File: src/rtl/id_ex_operand_stage.sv
// ID/EX operand stage: per-source MEM/WB forwarding, load-use and EX-producer
// hazard detection, the ID/EX pipeline register and a saturating stall counter.

module operand_resolve #(
  parameter int DATA_W = 32,
  parameter int REG_AW = 5
) (
  input  logic              idValid,
  input  logic [REG_AW-1:0] src,
  input  logic              uses,
  input  logic [DATA_W-1:0] rfData,
  input  logic              memValid,
  input  logic              memRegWrite,
  input  logic              memMemRead,
  input  logic [REG_AW-1:0] memWaddr,
  input  logic [DATA_W-1:0] memResult,
  input  logic              wbRegWrite,
  input  logic [REG_AW-1:0] wbWaddr,
  input  logic [DATA_W-1:0] wbWdata,
  input  logic              exValid,
  input  logic              exRegWrite,
  input  logic [REG_AW-1:0] exDst,
  output logic [DATA_W-1:0] operand,
  output logic              hazard
);
  logic srcZero, memFwd, wbFwd, exHit, loadHit;

  assign srcZero = (src == '0);
  assign memFwd  = memValid && memRegWrite && !memMemRead && (memWaddr == src);
  assign wbFwd   = wbRegWrite && (wbWaddr == src);
  // A load in MEM has no data yet, and an EX producer has nothing to forward.
  assign exHit   = exValid && exRegWrite && (exDst == src);
  assign loadHit = memValid && memRegWrite && memMemRead && (memWaddr == src);

  always_comb begin
    operand = rfData;
    if (srcZero)     operand = '0;
    else if (memFwd) operand = memResult;
    else if (wbFwd)  operand = wbWdata;
  end

  assign hazard = idValid && uses && !srcZero && (exHit || loadHit);
endmodule

module id_ex_operand_stage #(
  parameter int DATA_W = 32,
  parameter int REG_AW = 5,
  parameter int CTRL_W = 8,
  parameter int CNT_W  = 16
) (
  input  logic              clock,
  input  logic              reset_n,
  input  logic              id_valid,
  input  logic [REG_AW-1:0] id_rs,
  input  logic [REG_AW-1:0] id_rt,
  input  logic              id_uses_rs,
  input  logic              id_uses_rt,
  input  logic [REG_AW-1:0] id_dst,
  input  logic              id_reg_write,
  input  logic              id_mem_read,
  input  logic [DATA_W-1:0] id_imm,
  input  logic [CTRL_W-1:0] id_ctrl,
  input  logic [DATA_W-1:0] rf_rdata1,
  input  logic [DATA_W-1:0] rf_rdata2,
  input  logic              mem_valid,
  input  logic              mem_reg_write,
  input  logic              mem_mem_read,
  input  logic [REG_AW-1:0] mem_waddr,
  input  logic [DATA_W-1:0] mem_result,
  input  logic              wb_reg_write,
  input  logic [REG_AW-1:0] wb_waddr,
  input  logic [DATA_W-1:0] wb_wdata,
  input  logic              flush,
  output logic              stall_out,
  output logic              ex_valid,
  output logic [DATA_W-1:0] ex_op_a,
  output logic [DATA_W-1:0] ex_op_b,
  output logic [DATA_W-1:0] ex_imm,
  output logic [REG_AW-1:0] ex_rt,
  output logic [REG_AW-1:0] ex_dst,
  output logic [CTRL_W-1:0] ex_ctrl,
  output logic              ex_reg_write,
  output logic              ex_mem_read,
  output logic [CNT_W-1:0]  stall_count
);
  localparam int NUM_SRC = 2;

  logic [NUM_SRC-1:0][REG_AW-1:0] srcAddr;
  logic [NUM_SRC-1:0][DATA_W-1:0] rfData;
  logic [NUM_SRC-1:0][DATA_W-1:0] operand;
  logic [NUM_SRC-1:0]             srcUse;
  logic [NUM_SRC-1:0]             srcHaz;
  logic                           hazard;

  assign srcAddr = {id_rt, id_rs};
  assign rfData  = {rf_rdata2, rf_rdata1};
  assign srcUse  = {id_uses_rt, id_uses_rs};

  for (genvar g = 0; g < NUM_SRC; g++) begin : gSrc
    operand_resolve #(.DATA_W(DATA_W), .REG_AW(REG_AW)) uRes (
      .idValid    (id_valid),
      .src        (srcAddr[g]),
      .uses       (srcUse[g]),
      .rfData     (rfData[g]),
      .memValid   (mem_valid),
      .memRegWrite(mem_reg_write),
      .memMemRead (mem_mem_read),
      .memWaddr   (mem_waddr),
      .memResult  (mem_result),
      .wbRegWrite (wb_reg_write),
      .wbWaddr    (wb_waddr),
      .wbWdata    (wb_wdata),
      .exValid    (ex_valid),
      .exRegWrite (ex_reg_write),
      .exDst      (ex_dst),
      .operand    (operand[g]),
      .hazard     (srcHaz[g])
    );
  end

  assign hazard = |srcHaz;
  // MEM-stage load inputs can still match during reset, so gate explicitly.
  assign stall_out = reset_n && hazard && !flush;

  always_ff @(posedge clock or negedge reset_n) begin
    if (!reset_n) begin
      stall_count <= '0;
    end else if (stall_out && (stall_count != '1)) begin
      stall_count <= stall_count + 1'b1;
    end
  end

  always_ff @(posedge clock or negedge reset_n) begin
    if (!reset_n) begin
      ex_valid     <= 1'b0;
      ex_op_a      <= '0;
      ex_op_b      <= '0;
      ex_imm       <= '0;
      ex_rt        <= '0;
      ex_dst       <= '0;
      ex_ctrl      <= '0;
      ex_reg_write <= 1'b0;
      ex_mem_read  <= 1'b0;
    end else if (flush || hazard) begin
      ex_valid     <= 1'b0;
      ex_reg_write <= 1'b0;
      ex_mem_read  <= 1'b0;
    end else begin
      ex_valid     <= id_valid;
      ex_op_a      <= operand[0];
      ex_op_b      <= operand[1];
      ex_imm       <= id_imm;
      ex_rt        <= id_rt;
      ex_dst       <= id_dst;
      ex_ctrl      <= id_ctrl;
      ex_reg_write <= id_valid && id_reg_write;
      ex_mem_read  <= id_valid && id_mem_read;
    end
  end
endmodule

File: config.mk
export PLATFORM = ihp-sg13g2
export DESIGN_NAME = id_ex_operand_stage
export DESIGN_NICKNAME = d
export VERILOG_FILES = /design/src/rtl/id_ex_operand_stage.sv
export SDC_FILE = /design/constraint.sdc
export NUM_CORES = 1
export LEC_CHECK = 0
export BUFFER_PORTS_ARGS = -buffer_cell sg13g2_buf_4
export CELL_PAD_IN_SITES_DETAIL_PLACEMENT = 0
export CELL_PAD_IN_SITES_GLOBAL_PLACEMENT = 1
export CORE_AREA = 20 20 155 258
export CTS_BUF_LIST = sg13g2_buf_16
export DETAILED_ROUTE_END_ITERATION = 16
export DIE_AREA = 0 0 175 278
export PLACE_DENSITY = 0.95
export SLEW_MARGIN = 30
export SYNTH_ARGS = -nofsm -noshare
export SYNTH_HDL_FRONTEND = slang
export SYNTH_SLANG_ARGS = --single-unit
File: constraint.sdc
create_clock -name clock -period 4.5 [get_ports clock]
set_clock_uncertainty 0.1 [all_clocks]
set_input_delay 0.225 -clock clock [delete_from_list [all_inputs] [get_ports clock]]
set_output_delay 0.225 -clock clock [all_outputs]
set_load 0.01 [all_outputs]
Word-level counts from Yosys, hierarchy flattened
Index checks and enable logic that the tools add are counted.
{ "op_classes": {"n_reduce_logical": 33, "n_mux": 9, "eq_ne": 7, "n_addsub": 1} }
{ "op_table": {"columns": ["cell", "n"], "rows": [
  ["$mux W32", 6],
  ["$eq A5 B5 Y1", 6],
  ["$logic_and A1 B1 Y1", 23],
  ["$add A16 B1 Y16 const B", 1],
  ["$ne A16 B16 Y1 const B", 1],
  ["$logic_not A5 Y1", 2],
  ["$logic_not A1 Y1", 4],
  ["$logic_or A1 B1 Y1", 3],
  ["$mux W1", 3],
  ["$reduce_or A2 Y1", 1]
]} }
{ "word_totals": {"word_cells": 60, "input_bits": 205, "output_inout_bits": 134, "regBits": 133} }

Logic depth before layout (Yosys ltp)
Gate-level depths: netlist (run 1).
{ "logic_depth": {"ltp_word": 9, "depth_mapped": 11, "mapped_depth_nobuf": 7} }

Modules after synthesis
From an unflattened synthesis (run 1), not the netlist that was laid out.
{ "hier_totals": {"cells_unflattened": 777, "hier_area_um2": 14211.6} }
{ "by_module_without_submodules": {"columns": ["mod", "instances", "area_each_um2", "cells_per_inst"], "rows": [
  ["id_ex_operand_stage", 1, 9482.1, 333],
  ["operand_resolve (gSrc[1].uRes)", 1, 2413.8, 222],
  ["operand_resolve (gSrc[0].uRes)", 1, 2315.8, 222]
]} }

Least setup slack after synthesis (run 1)
Ideal clock, no wire load.
{ "synth_timing": {"kind": "input-to-reg", "start": "in id_rt[4]", "end": "reg ex_dst[0]", "setup_ps": 122, "cell_stages": 10, "setup_slack_ps": 2951, "t_arrival_ps": 1327, "path_buffers": 4, "required_ps": 4278, "cell_sequence": "buf_2 -> xor2_1 -> nor4_1 -> a22oi_1 -> nor3_1 -> or3_1 -> buf_8 -> buf_8 -> buf_4 -> mux2_1"} }
{ "synth_between": {"elab_chain_len": 6, "elab_cells_between_ends": 11, "classes_between": "2 x eq/ne; 9 x reduce/logical"} }
{ "synth_lines": {"columns": ["element", "line", "rtl"], "rows": [
  ["start, declared", "55", "input logic [REG_AW-1:0] id_rt,"],
  ["$eq A5 B5 Y1, or another cell as far along", "32", "assign exHit = exValid && exRegWrite && (exDst == src);"],
  ["$logic_and A1 B1 Y1, or another cell as far along", "32", null],
  ["$logic_or A1 B1 Y1 / $logic_and A1 B1 Y1 (equally long branches)", "42", "assign hazard = idValid && uses && !srcZero && (exHit || loadHit);"],
  ["$logic_and A1 B1 Y1 *", "42", null],
  ["$reduce_or A2 Y1 *", "121", "assign hazard = |srcHaz;"],
  ["$logic_or A1 B1 Y1 *", "144", "end else if (flush || hazard) begin"],
  ["end signal, assigned", "154", "ex_dst <= id_dst;"],
  ["end, declared", "80", "output logic [REG_AW-1:0] ex_dst,"]
]} }
Every way passes the cells marked *; elsewhere a longest branch is shown, timed or not.
A chain may end at the register's enable or synchronous reset.

Worst setup path in the final report (run 1)
{ "layout_timing": {"start": "reg ex_dst[4]", "end": "reg ex_imm[23]"} }
{ "layout_between": {"elab_chain_len": 6, "elab_cells_between_ends": 10, "classes_between": "2 x eq/ne; 8 x reduce/logical"} }
{ "layout_lines": {"columns": ["element", "line", "rtl"], "rows": [
  ["$eq A5 B5 Y1", "32", null],
  ["$logic_and A1 B1 Y1", "32", null],
  ["$logic_or A1 B1 Y1", "42", null],
  ["$logic_and A1 B1 Y1", "42", null],
  ["$reduce_or A2 Y1 *", "121", null],
  ["$logic_or A1 B1 Y1 *", "144", null],
  ["end signal, assigned", "152", "ex_imm <= id_imm;"],
  ["end, declared", "78", "output logic [DATA_W-1:0] ex_imm,"]
]} }
Marks and branches as above.

==> metrics.cfg, run 1 <==
[status]
outcome=finished, violations left
violations=max-fanout violations

[synth]
yosysTopAreaCellShare_pct=49.81
synth_comb_area_leader=simple AND/OR/NAND/NOR gates
yosysTopAreaCell=dfrbpq_1
synth_most_common_cell=nor2_1
netlist_area_um2=13080
synth-xor-area-share_pct=4.661
synth_mux_area_share_pct=16.09
synth_area_leaders=dfrbpq_1 50%, mux2_1 16%, nor2_1 7.9%, a21o_1 6.3%, nor4_1 5.9%
synth.distinct_cells=32
synth.avg_cell_area_um2=18.93
synth-simple-area-share_pct=17.88
synth_warnings=1
synth_compound_area_share_pct=6.686
synth-seq-area-share_pct=49.81
synth_common_cells=143 x nor2_1, 133 x dfrbpq_1, 116 x mux2_1, 71 x nor4_1, 65 x a21o_1
synthFlopType=dfrbpq_1
syn_inst=691
ys_ff_latch=133
synth_fp_nets=896

[global_routing]
use_metal2_pct=29.14
use_metal4_pct=0
grtUsagemetal3_pct=16.31
grt_use_total_pct=10.98
grt_busiest_layer=Metal2
grt_max_degree=17
antenna_found_initial=0
grt_pass1_wl_um=57880
grt_pass1_vias=7059
grt_overflow=0

[route]
dr_total_vias=6738
dr.pass1.iters=5
routed_wl_um=40030
wl_metal3_um=17170
ant_nets=0
viasPerCell=6.048
drc=0
wl_metal2_um=21950
metal4WireLength_um=904
drtIter0Drc=338
wire_per_inst_um=35.94

[clocking]
cts_buffer_depth=3
clock_sinks=133
cts_buffers=49
cts.reportedPaths.clkPinSlew_ns=0.02
cts_tree=done
cts_setup_buffers=0
insertion_delay_ns=0.28
h-tree-depth=5
cts_root_buf=buf_16

[cells_and_area]
areaGrowthSynthToFinish_pct=55.32
drive_gt1_share_pct=35.55
nets=1316
stdcell_area_um2=20320
utilization_pct=64.50
diodes=0

[place]
placed_cell_area_um2=18020
io_buffers=338
gp_congestion=0.5921
hpwl_um=32280

[die]
io_pins=339
die_area_um2=48650
start_util_pct=41.53
tap-cell-count=0
core.rowCount=62
core_um2=31500
die_h_um=278
die_x_um=175

[timing]
drv_fanout=1
fin_crit_sh_pct=53.65
drv_slew=0
worst_hold_slack_ns=0.03373
timing.final.crit_period_ns=2.414
hold_viol=0
finalSetupViolCount=0
relSlewSlack_pct=84.59
finalSetupTns_ns=0
rsz0062_at_grt=no
clock.fmax_mhz=414.2
worst_pin_slew_ns=0.3863

[power]
power_density_nw_per_um2=212.0
p_leak_nw=906.6
ir_drop_uv=6731
totalPowerFinal_w=0.004306

[run]
drv.max_cap_violation_count=0

[min_path]
min_from=id_ctrl[1]
min_path_type=in2reg

[critical_path]
crit_type=reg2reg
end_kind=register
crit_arrival_ns=2.48
critPathLaunchType=register
crit_path_start=ex_dst[4]
crit_required_ns=4.56
path_max_fanout=8
timing.rr.start=ex_dst[4]

-- layout by cell type, fill, tap and decap left out, types with 7 or more instances in the layout --
cell	n
buf_4	338
nor2_1	143
dfrbpq_1	133
mux2_1	116
buf_1	85
nor4_1	71
a21o_1	65
buf_16	49
xor2_1	33
inv_1	13
nor3_1	11
xnor2_1	9
nand2_1	7
-- worst max-delay path, stage by stage, from the launching register on --
cell and delay [ns]:
dfrbpq_1 0.23, xor2_1 0.12, nor4_1 0.17, a22oi_1 0.13, nor3_1 0.12, or3_1 0.23
buf_1 0.20, buf_1 0.17, buf_1 0.19, buf_1 0.18, buf_1 0.23, mux2_1 0.22
-- layout make-up --
class	count	area (um2)
multi-input combinational	492	5928
sequential	133	6516
fill	1497	11180
inverter	9	50.80
clock buffer	49	2223
clock inverter	5	27.22
timing repair buffer	426	5572
-- registers in the layout (all words and copies together) (netlist names) --
| name | flops |
|---|---|
| ex_op_a | 32 |
| ex_op_b | 32 |
| ex_reg_write | 1 |
| ex_mem_read | 1 |
| ex_valid | 1 |
| ex_ctrl | 8 |
| ex_imm | 32 |
| ex_rt | 5 |
| ex_dst | 5 |
| stall_count | 16 |
-- through the flow --
stage | setup slack [ns] | cells
4_1_cts | 2.088 | 1113
5_1_grt | 1.892 | 1114
6_report | 2.086 | 1114
3_3_place_gp | 2.102 | 1057
2_1_floorplan | 2.951 | 691
3_5_place_dp | 1.994 | 1057
-- cells by family after synthesis --
| group | Yosys count |
|---|---|
| buffers and inverters | 66 |
| XOR/XNOR | 42 |
| multiplexers | 116 |
| AO/OA/AOI/OAI | 70 |
| flip-flops | 133 |
| AND/OR/NAND/NOR | 264 |
-- repair_timing --
item | 4_1_cts | 5_1_grt
hold buffers | 2 | 1
endpoints found under the hold margin | 2 | 1
resized for setup | 0 | 0
-- path summary, 6_finish.rpt --
| kind | endpoint | slack (ns) | cells past startpoint |
|---|---|---|---|
| min in group asynchronous | ex_op_a[27] | 0.05 | 1 |
| worst max register to register | ex_imm[23] | 2.09 | 11 |
| max in group asynchronous | ex_op_a[10] | 3.24 | 5 |
| worst min-delay path | ex_ctrl[1] | 0.03 | 2 |
| worst max-delay path | ex_imm[23] | 2.09 | 11 |
| worst min register to register | stall_count[3] | 0.21 | 1 |
-- report_power, final --
| group | switching [W] | total (W) | internal (W) |
|---|---|---|---|
| logic | 0.000174 | 0.000448 | 0.000274 |
| registers | 0.0000432 | 0.00174 | 0.00170 |
| clock network | 0.000540 | 0.00212 | 0.00158 |
-- routing by layer --
metal | vias to the layer above | part of all wire [%]
Metal1 | 3377 | -
Metal2 | 3202 | 55
Metal3 | 157 | 43
Metal4 | 2 | 2.3
Metal5 | - | 0.010
No activity file was read; power rests on OpenSTA's default activity.
==> run 2, diff against run 1 <==
--- a/config.mk
+++ b/config.mk
@@ -8,11 +8,11 @@
 export BUFFER_PORTS_ARGS = -buffer_cell sg13g2_buf_4
 export CELL_PAD_IN_SITES_DETAIL_PLACEMENT = 0
 export CELL_PAD_IN_SITES_GLOBAL_PLACEMENT = 1
-export CORE_AREA = 20 20 155 258
+export CORE_AREA = 20 20 168 280
 export CTS_BUF_LIST = sg13g2_buf_16
 export DETAILED_ROUTE_END_ITERATION = 16
-export DIE_AREA = 0 0 175 278
-export PLACE_DENSITY = 0.95
+export DIE_AREA = 0 0 188 300
+export PLACE_DENSITY = 0.88
 export SLEW_MARGIN = 30
 export SYNTH_ARGS = -nofsm -noshare
 export SYNTH_HDL_FRONTEND = slang
==> constraint.sdc (replaced) <==
create_clock -name clock -period 2 [get_ports clock]
set_clock_uncertainty 0.1 [all_clocks]
set_input_delay 0.1 -clock clock [delete_from_list [all_inputs] [get_ports clock]]
set_output_delay 0.1 -clock clock [all_outputs]
set_load 0.01 [all_outputs]
==> metrics.cfg, run 2 (synthesis results as in run 1) <==
[status]
outcome=finished, violations left
violations=max-fanout violations

[timing]
timing.final.crit_period_ns=1.912
drv_fanout=1
clock.fmax_mhz=522.9
finalSetupTns_ns=0
worst_hold_slack_ns=0.09112
rsz0062_at_grt=no
finalSetupViolCount=0
fin_crit_sh_pct=95.62
hold_viol=0
relSlewSlack_pct=84.62
drv_slew=0
worst_pin_slew_ns=0.3857

[die]
core.rowCount=68
die_h_um=300
tap-cell-count=0
die_area_um2=56400
core_um2=38000
die_x_um=188
io_pins=339
start_util_pct=34.42

[clocking]
insertion_delay_ns=0.28
h-tree-depth=5
clock_sinks=133
cts_setup_buffers=0
cts_tree=done
cts_buffer_depth=3
cts_buffers=49
cts_root_buf=buf_16
cts.reportedPaths.clkPinSlew_ns=0.02

[critical_path]
path_buf_inv=5
crit_chain=dlygate4sd3_1 > buf_4 > xor2_1 > nor4_1 > a22oi_1 > nor3_1 > or3_1 > buf_8 > buf_1 > buf_2 > mux2_1
critPathLaunchType=input pin
cp_slowest_stage_delay_ns=0.38
crit_type=in2reg
critPathSlowestCell=dlygate4sd3_1
path_max_fanout=8
crit_required_ns=2.06
end_kind=register
crit_arrival_ns=1.97
path_delay_family=buffers and inverters

[global_routing]
grt_pass1_vias=7639
antenna_found_initial=0
grt_max_degree=17
grt_pass1_wl_um=62850
grt_overflow=0
grt_use_total_pct=10.23

[cells_and_area]
diodes=0
layout_common_cells=339 x buf_4, 143 x nor2_1, 133 x dfrbpq_1, 116 x mux2_1, 86 x dlygate4sd3_1
nets=1414
drive_gt1_share_pct=34.57
areaGrowthSynthToFinish_pct=67.32
stdcell_count=1212
layout_commonest_cell=buf_4
top_regs=ex_imm (32), ex_op_a (32), ex_op_b (32)

[route]
drc=0
viasPerCell=5.842
dr.pass1.iters=5
drtIter0Drc=425
ant_nets=0
wire_per_inst_um=35.63
routed_wl_um=43180
dr_total_vias=7080

[run]
drv.max_cap_violation_count=0

[power]
p_sw_share_pct=17.84
power_density_nw_per_um2=449.5
p_clk_share_pct=48.6
p_leak_nw=1255
ir_drop_uv=4295
p_seq_share_pct=39.8
totalPowerFinal_w=0.009838
intPower_w=0.008081
power.share.combinational_pct=11.5
power.switching_w=0.001755

[place]
gp_congestion=0.6263
io_buffers=338
hpwl_um=33670
dpl.cell_count=1072

[min_path]
min_path_type=in2reg

## run 2: cell types whose count changed in the layout (fill, tap and decap cells not counted)
cell / previous run / this run
buf_1: 85 / 77
dlygate4sd3_1: 3 / 86
buf_4: 338 / 339
buf_8: 0 / 4
buf_2: 0 / 18
## run 2: metal layers
metal | track usage [%] | up-vias | wire (um)
Metal1 | - | 3582 | -
Metal3 | 15.02 | 143 | 18370
Metal2 | 27.07 | 3355 | 23590
Metal4 | 0.2873 | 0 | 1222
Metal5 | 0 | - | 0
## run 2: worst paths after layout
| kind | start | end | slack [ns] | cells after the start |
|---|---|---|---|---|
| max in group asynchronous | reset_n | stall_count[9] | 0.58 | 6 |
| max | id_rt[3] | ex_ctrl[0] | 0.09 | 11 |
| max reg2reg | ex_dst[0] | ex_ctrl[0] | 0.17 | 9 |
| min | rf_rdata1[22] | ex_op_a[22] | 0.09 | 5 |
| min reg2reg | stall_count[15] | stall_count[15] | 0.20 | 1 |
| min in group asynchronous | reset_n | ex_imm[3] | 0.34 | 2 |
## run 2: what timing repair did
item	in CTS	in global routing
endpoints found under the hold margin	116	0
hold buffers	86	0
gates resized for setup	0	0
## run 2: area by class of cell
class | instances | area (um2)
Clock buffer | 49 | 2223
Fill cell | 1871 | 16120
Inverter | 9 | 50.80
Clock inverter | 5 | 27.22
Timing Repair Buffer | 524 | 7141
Sequential cell | 133 | 6516
Multi-Input combinational cell | 492 | 5928
## run 2: stage by stage
step / utilization [%] / cell area, um2 / setup slack (ns)
2_1_floorplan: - / 13080 / 0.4605
3_3_place_gp: 47.98 / 18230 / 0.2000
3_5_place_dp: 47.98 / 18230 / 0.1896
4_1_cts: 57.59 / 21890 / 0.1630
5_1_grt: 57.59 / 21890 / 0.04822
6_report: 57.59 / 21890 / 0.08752
## run 2: power by group through the flow
stage          registers [W]  clock network, W  logic, W
3_5_place_dp         0.00393                 0   0.00102
5_1_grt              0.00394           0.00494   0.00121
2_1_floorplan        0.00395                 0  0.000315
3_3_place_gp         0.00393                 0   0.00101
4_1_cts              0.00392           0.00480   0.00113
6_report             0.00392           0.00479   0.00114
## run 2: tightest hold or removal path, cell delays in order
cell    delay [ns]
buf_4         0.06
mux2_1        0.11
nor2_1        0.05
nor4_1        0.05
a21o_1        0.07
==> run 3, diff against run 2 <==
--- a/config.mk
+++ b/config.mk
@@ -8,11 +8,11 @@
 export BUFFER_PORTS_ARGS = -buffer_cell sg13g2_buf_4
 export CELL_PAD_IN_SITES_DETAIL_PLACEMENT = 0
 export CELL_PAD_IN_SITES_GLOBAL_PLACEMENT = 1
-export CORE_AREA = 20 20 168 280
+export CORE_AREA = 20 20 155 258
 export CTS_BUF_LIST = sg13g2_buf_16
 export DETAILED_ROUTE_END_ITERATION = 16
-export DIE_AREA = 0 0 188 300
-export PLACE_DENSITY = 0.88
+export DIE_AREA = 0 0 175 278
+export PLACE_DENSITY = 0.95
 export SLEW_MARGIN = 30
 export SYNTH_ARGS = -nofsm -noshare
 export SYNTH_HDL_FRONTEND = slang
==> constraint.sdc (replaced) <==
create_clock -name clock -period 2.35 [get_ports clock]
set_clock_uncertainty 0.1 [all_clocks]
set_input_delay 0.1175 -clock clock [delete_from_list [all_inputs] [get_ports clock]]
set_output_delay 0.1175 -clock clock [all_outputs]
set_load 0.01 [all_outputs]
==> metrics.cfg, run 3 (synthesis results as in run 1) <==
[status]
outcome=finished, violations left
violations=max-fanout violations

[critical_path]
reg2reg_slack_ns=0.33
path_max_fanout=8
crit_required_ns=2.41
timing.rr.start=ex_dst[4]
rr_worst_depth=10
crit_arrival_ns=2.19
critPathLaunchType=input pin
crit_type=in2reg
rr_endpoint=ex_op_a[3]
end_kind=register

[die]
tap-cell-count=0
core.rowCount=62
start_util_pct=41.53
die_h_um=278
io_pins=339
die_x_um=175
die_area_um2=48650
core_um2=31500

[route]
drtIter0Drc=474
metal4WireLength_um=1983
wire_per_inst_um=37.26
wl_metal2_um=24560
top_layer=Metal4
dr_total_vias=7430
viasPerCell=6.135
wl_metal3_um=18580
drc=0
dr.pass1.iters=5
routed_wl_um=45120
ant_nets=0

[min_path]
min_to=ex_valid
hold_depth=3
min_path_type=in2reg
min_from=id_valid

[cells_and_area]
diodes=0
drive_gt1_share_pct=34.68
layout_common_cells=339 x buf_4, 143 x nor2_1, 133 x dfrbpq_1, 116 x mux2_1, 84 x dlygate4sd3_1
top_regs=ex_imm (32), ex_op_a (32), ex_op_b (32)
fillers=1298
nets=1413
layout_commonest_cell=buf_4
areaGrowthSynthToFinish_pct=67.36
stdcell_area_um2=21890

[timing]
finalSetupViolCount=0
clock.fmax_mhz=470.4
drv_slew=0
rsz0062_at_grt=no
finalSetupTns_ns=0
fin_crit_sh_pct=90.47
hold_viol=0
drv_fanout=1
timing.final.crit_period_ns=2.126
worst_pin_slew_ns=0.3456
worst_hold_slack_ns=0.02860
relSlewSlack_pct=86.22

[global_routing]
grt_overflow=0
grt_pass1_wl_um=64800
grt_max_degree=17
grt_use_total_pct=12.32
antenna_found_initial=0
grt_pass1_vias=7679

[clocking]
post_cts_resized=0
cts_root_buf=buf_16
cts.reportedPaths.clkPinSlew_ns=0.02
cts_buffer_depth=3
h-tree-depth=5
cts_tree=done
cts_buffers=49
clock_sinks=133
insertion_delay_ns=0.28

[place]
hpwl_um=33410
placed_cell_area_um2=18270
gp_congestion=0.5953
io_buffers=338

[power]
ir_drop_uv=16540
p_leak_nw=860.0
power_density_nw_per_um2=383.3
totalPowerFinal_w=0.008390

[run]
drv.max_cap_violation_count=0

run 3: metrics by stage:
stage	cells	setup slack (ns)	util (%)
after global placement	1073	0.4241	58.00
final	1211	0.2240	69.50
after global routing	1211	0.1640	69.50
after floorplan	691	0.8105	-
after CTS	1211	0.3555	69.50
after detailed placement	1073	0.4079	58.00
run 3: worst max path at each step:
stage,to,cells past startpoint,startpoint
2_1_floorplan,stall_count[14],7,stall_count[0]
3_3_place_gp,ex_op_b[8],10,id_rt[0]
3_5_place_dp,ex_op_b[8],10,id_rt[0]
4_1_cts,ex_op_b[8],11,id_rt[0]
5_1_grt,ex_op_a[3],12,id_rt[4]
6_report,ex_op_a[3],12,id_rt[4]
run 3: power by group:
part,internal [W],switching [W],total [W]
Combinational,0.000610,0.000366,0.000977
Sequential,0.00325,0.0000944,0.00334
Clock,0.00302,0.00105,0.00407
Total,0.00688,0.00151,0.00839
run 3: layer usage:
metal / vias to the layer above / global-route usage (%)
Metal5: - / 0
Metal4: 0 / 0.6882
Metal3: 245 / 17.29
Metal2: 3601 / 33.31
Metal1: 3584 / -
run 3: what timing repair did:
| item | 4_1_cts | 5_1_grt |
|---|---|---|
| hold buffers | 84 | 0 |
| endpoints found under the hold margin | 104 | 0 |
| setup buffers | 0 | 0 |
run 3: layout make-up:
type	instances	area (um2)	area share, %
clock buffer	49	2223	10.15
multi-input combinational	492	5928	27.08
sequential	133	6516	29.76
timing repair buffer	523	7147	32.65
inverter	9	50.80	0.2321
clock inverter	5	27.22	0.1243
run 3: critical path: stages:
cell           delay [ns]
dlygate4sd3_1        0.37
buf_4                0.11
nor4_2               0.13
nor2b_1              0.15
nand2b_1             0.12
nor3_1               0.05
or3_1                0.28
buf_8                0.15
buf_2                0.11
buf_2                0.13
nor4_1               0.31
a21o_1               0.16
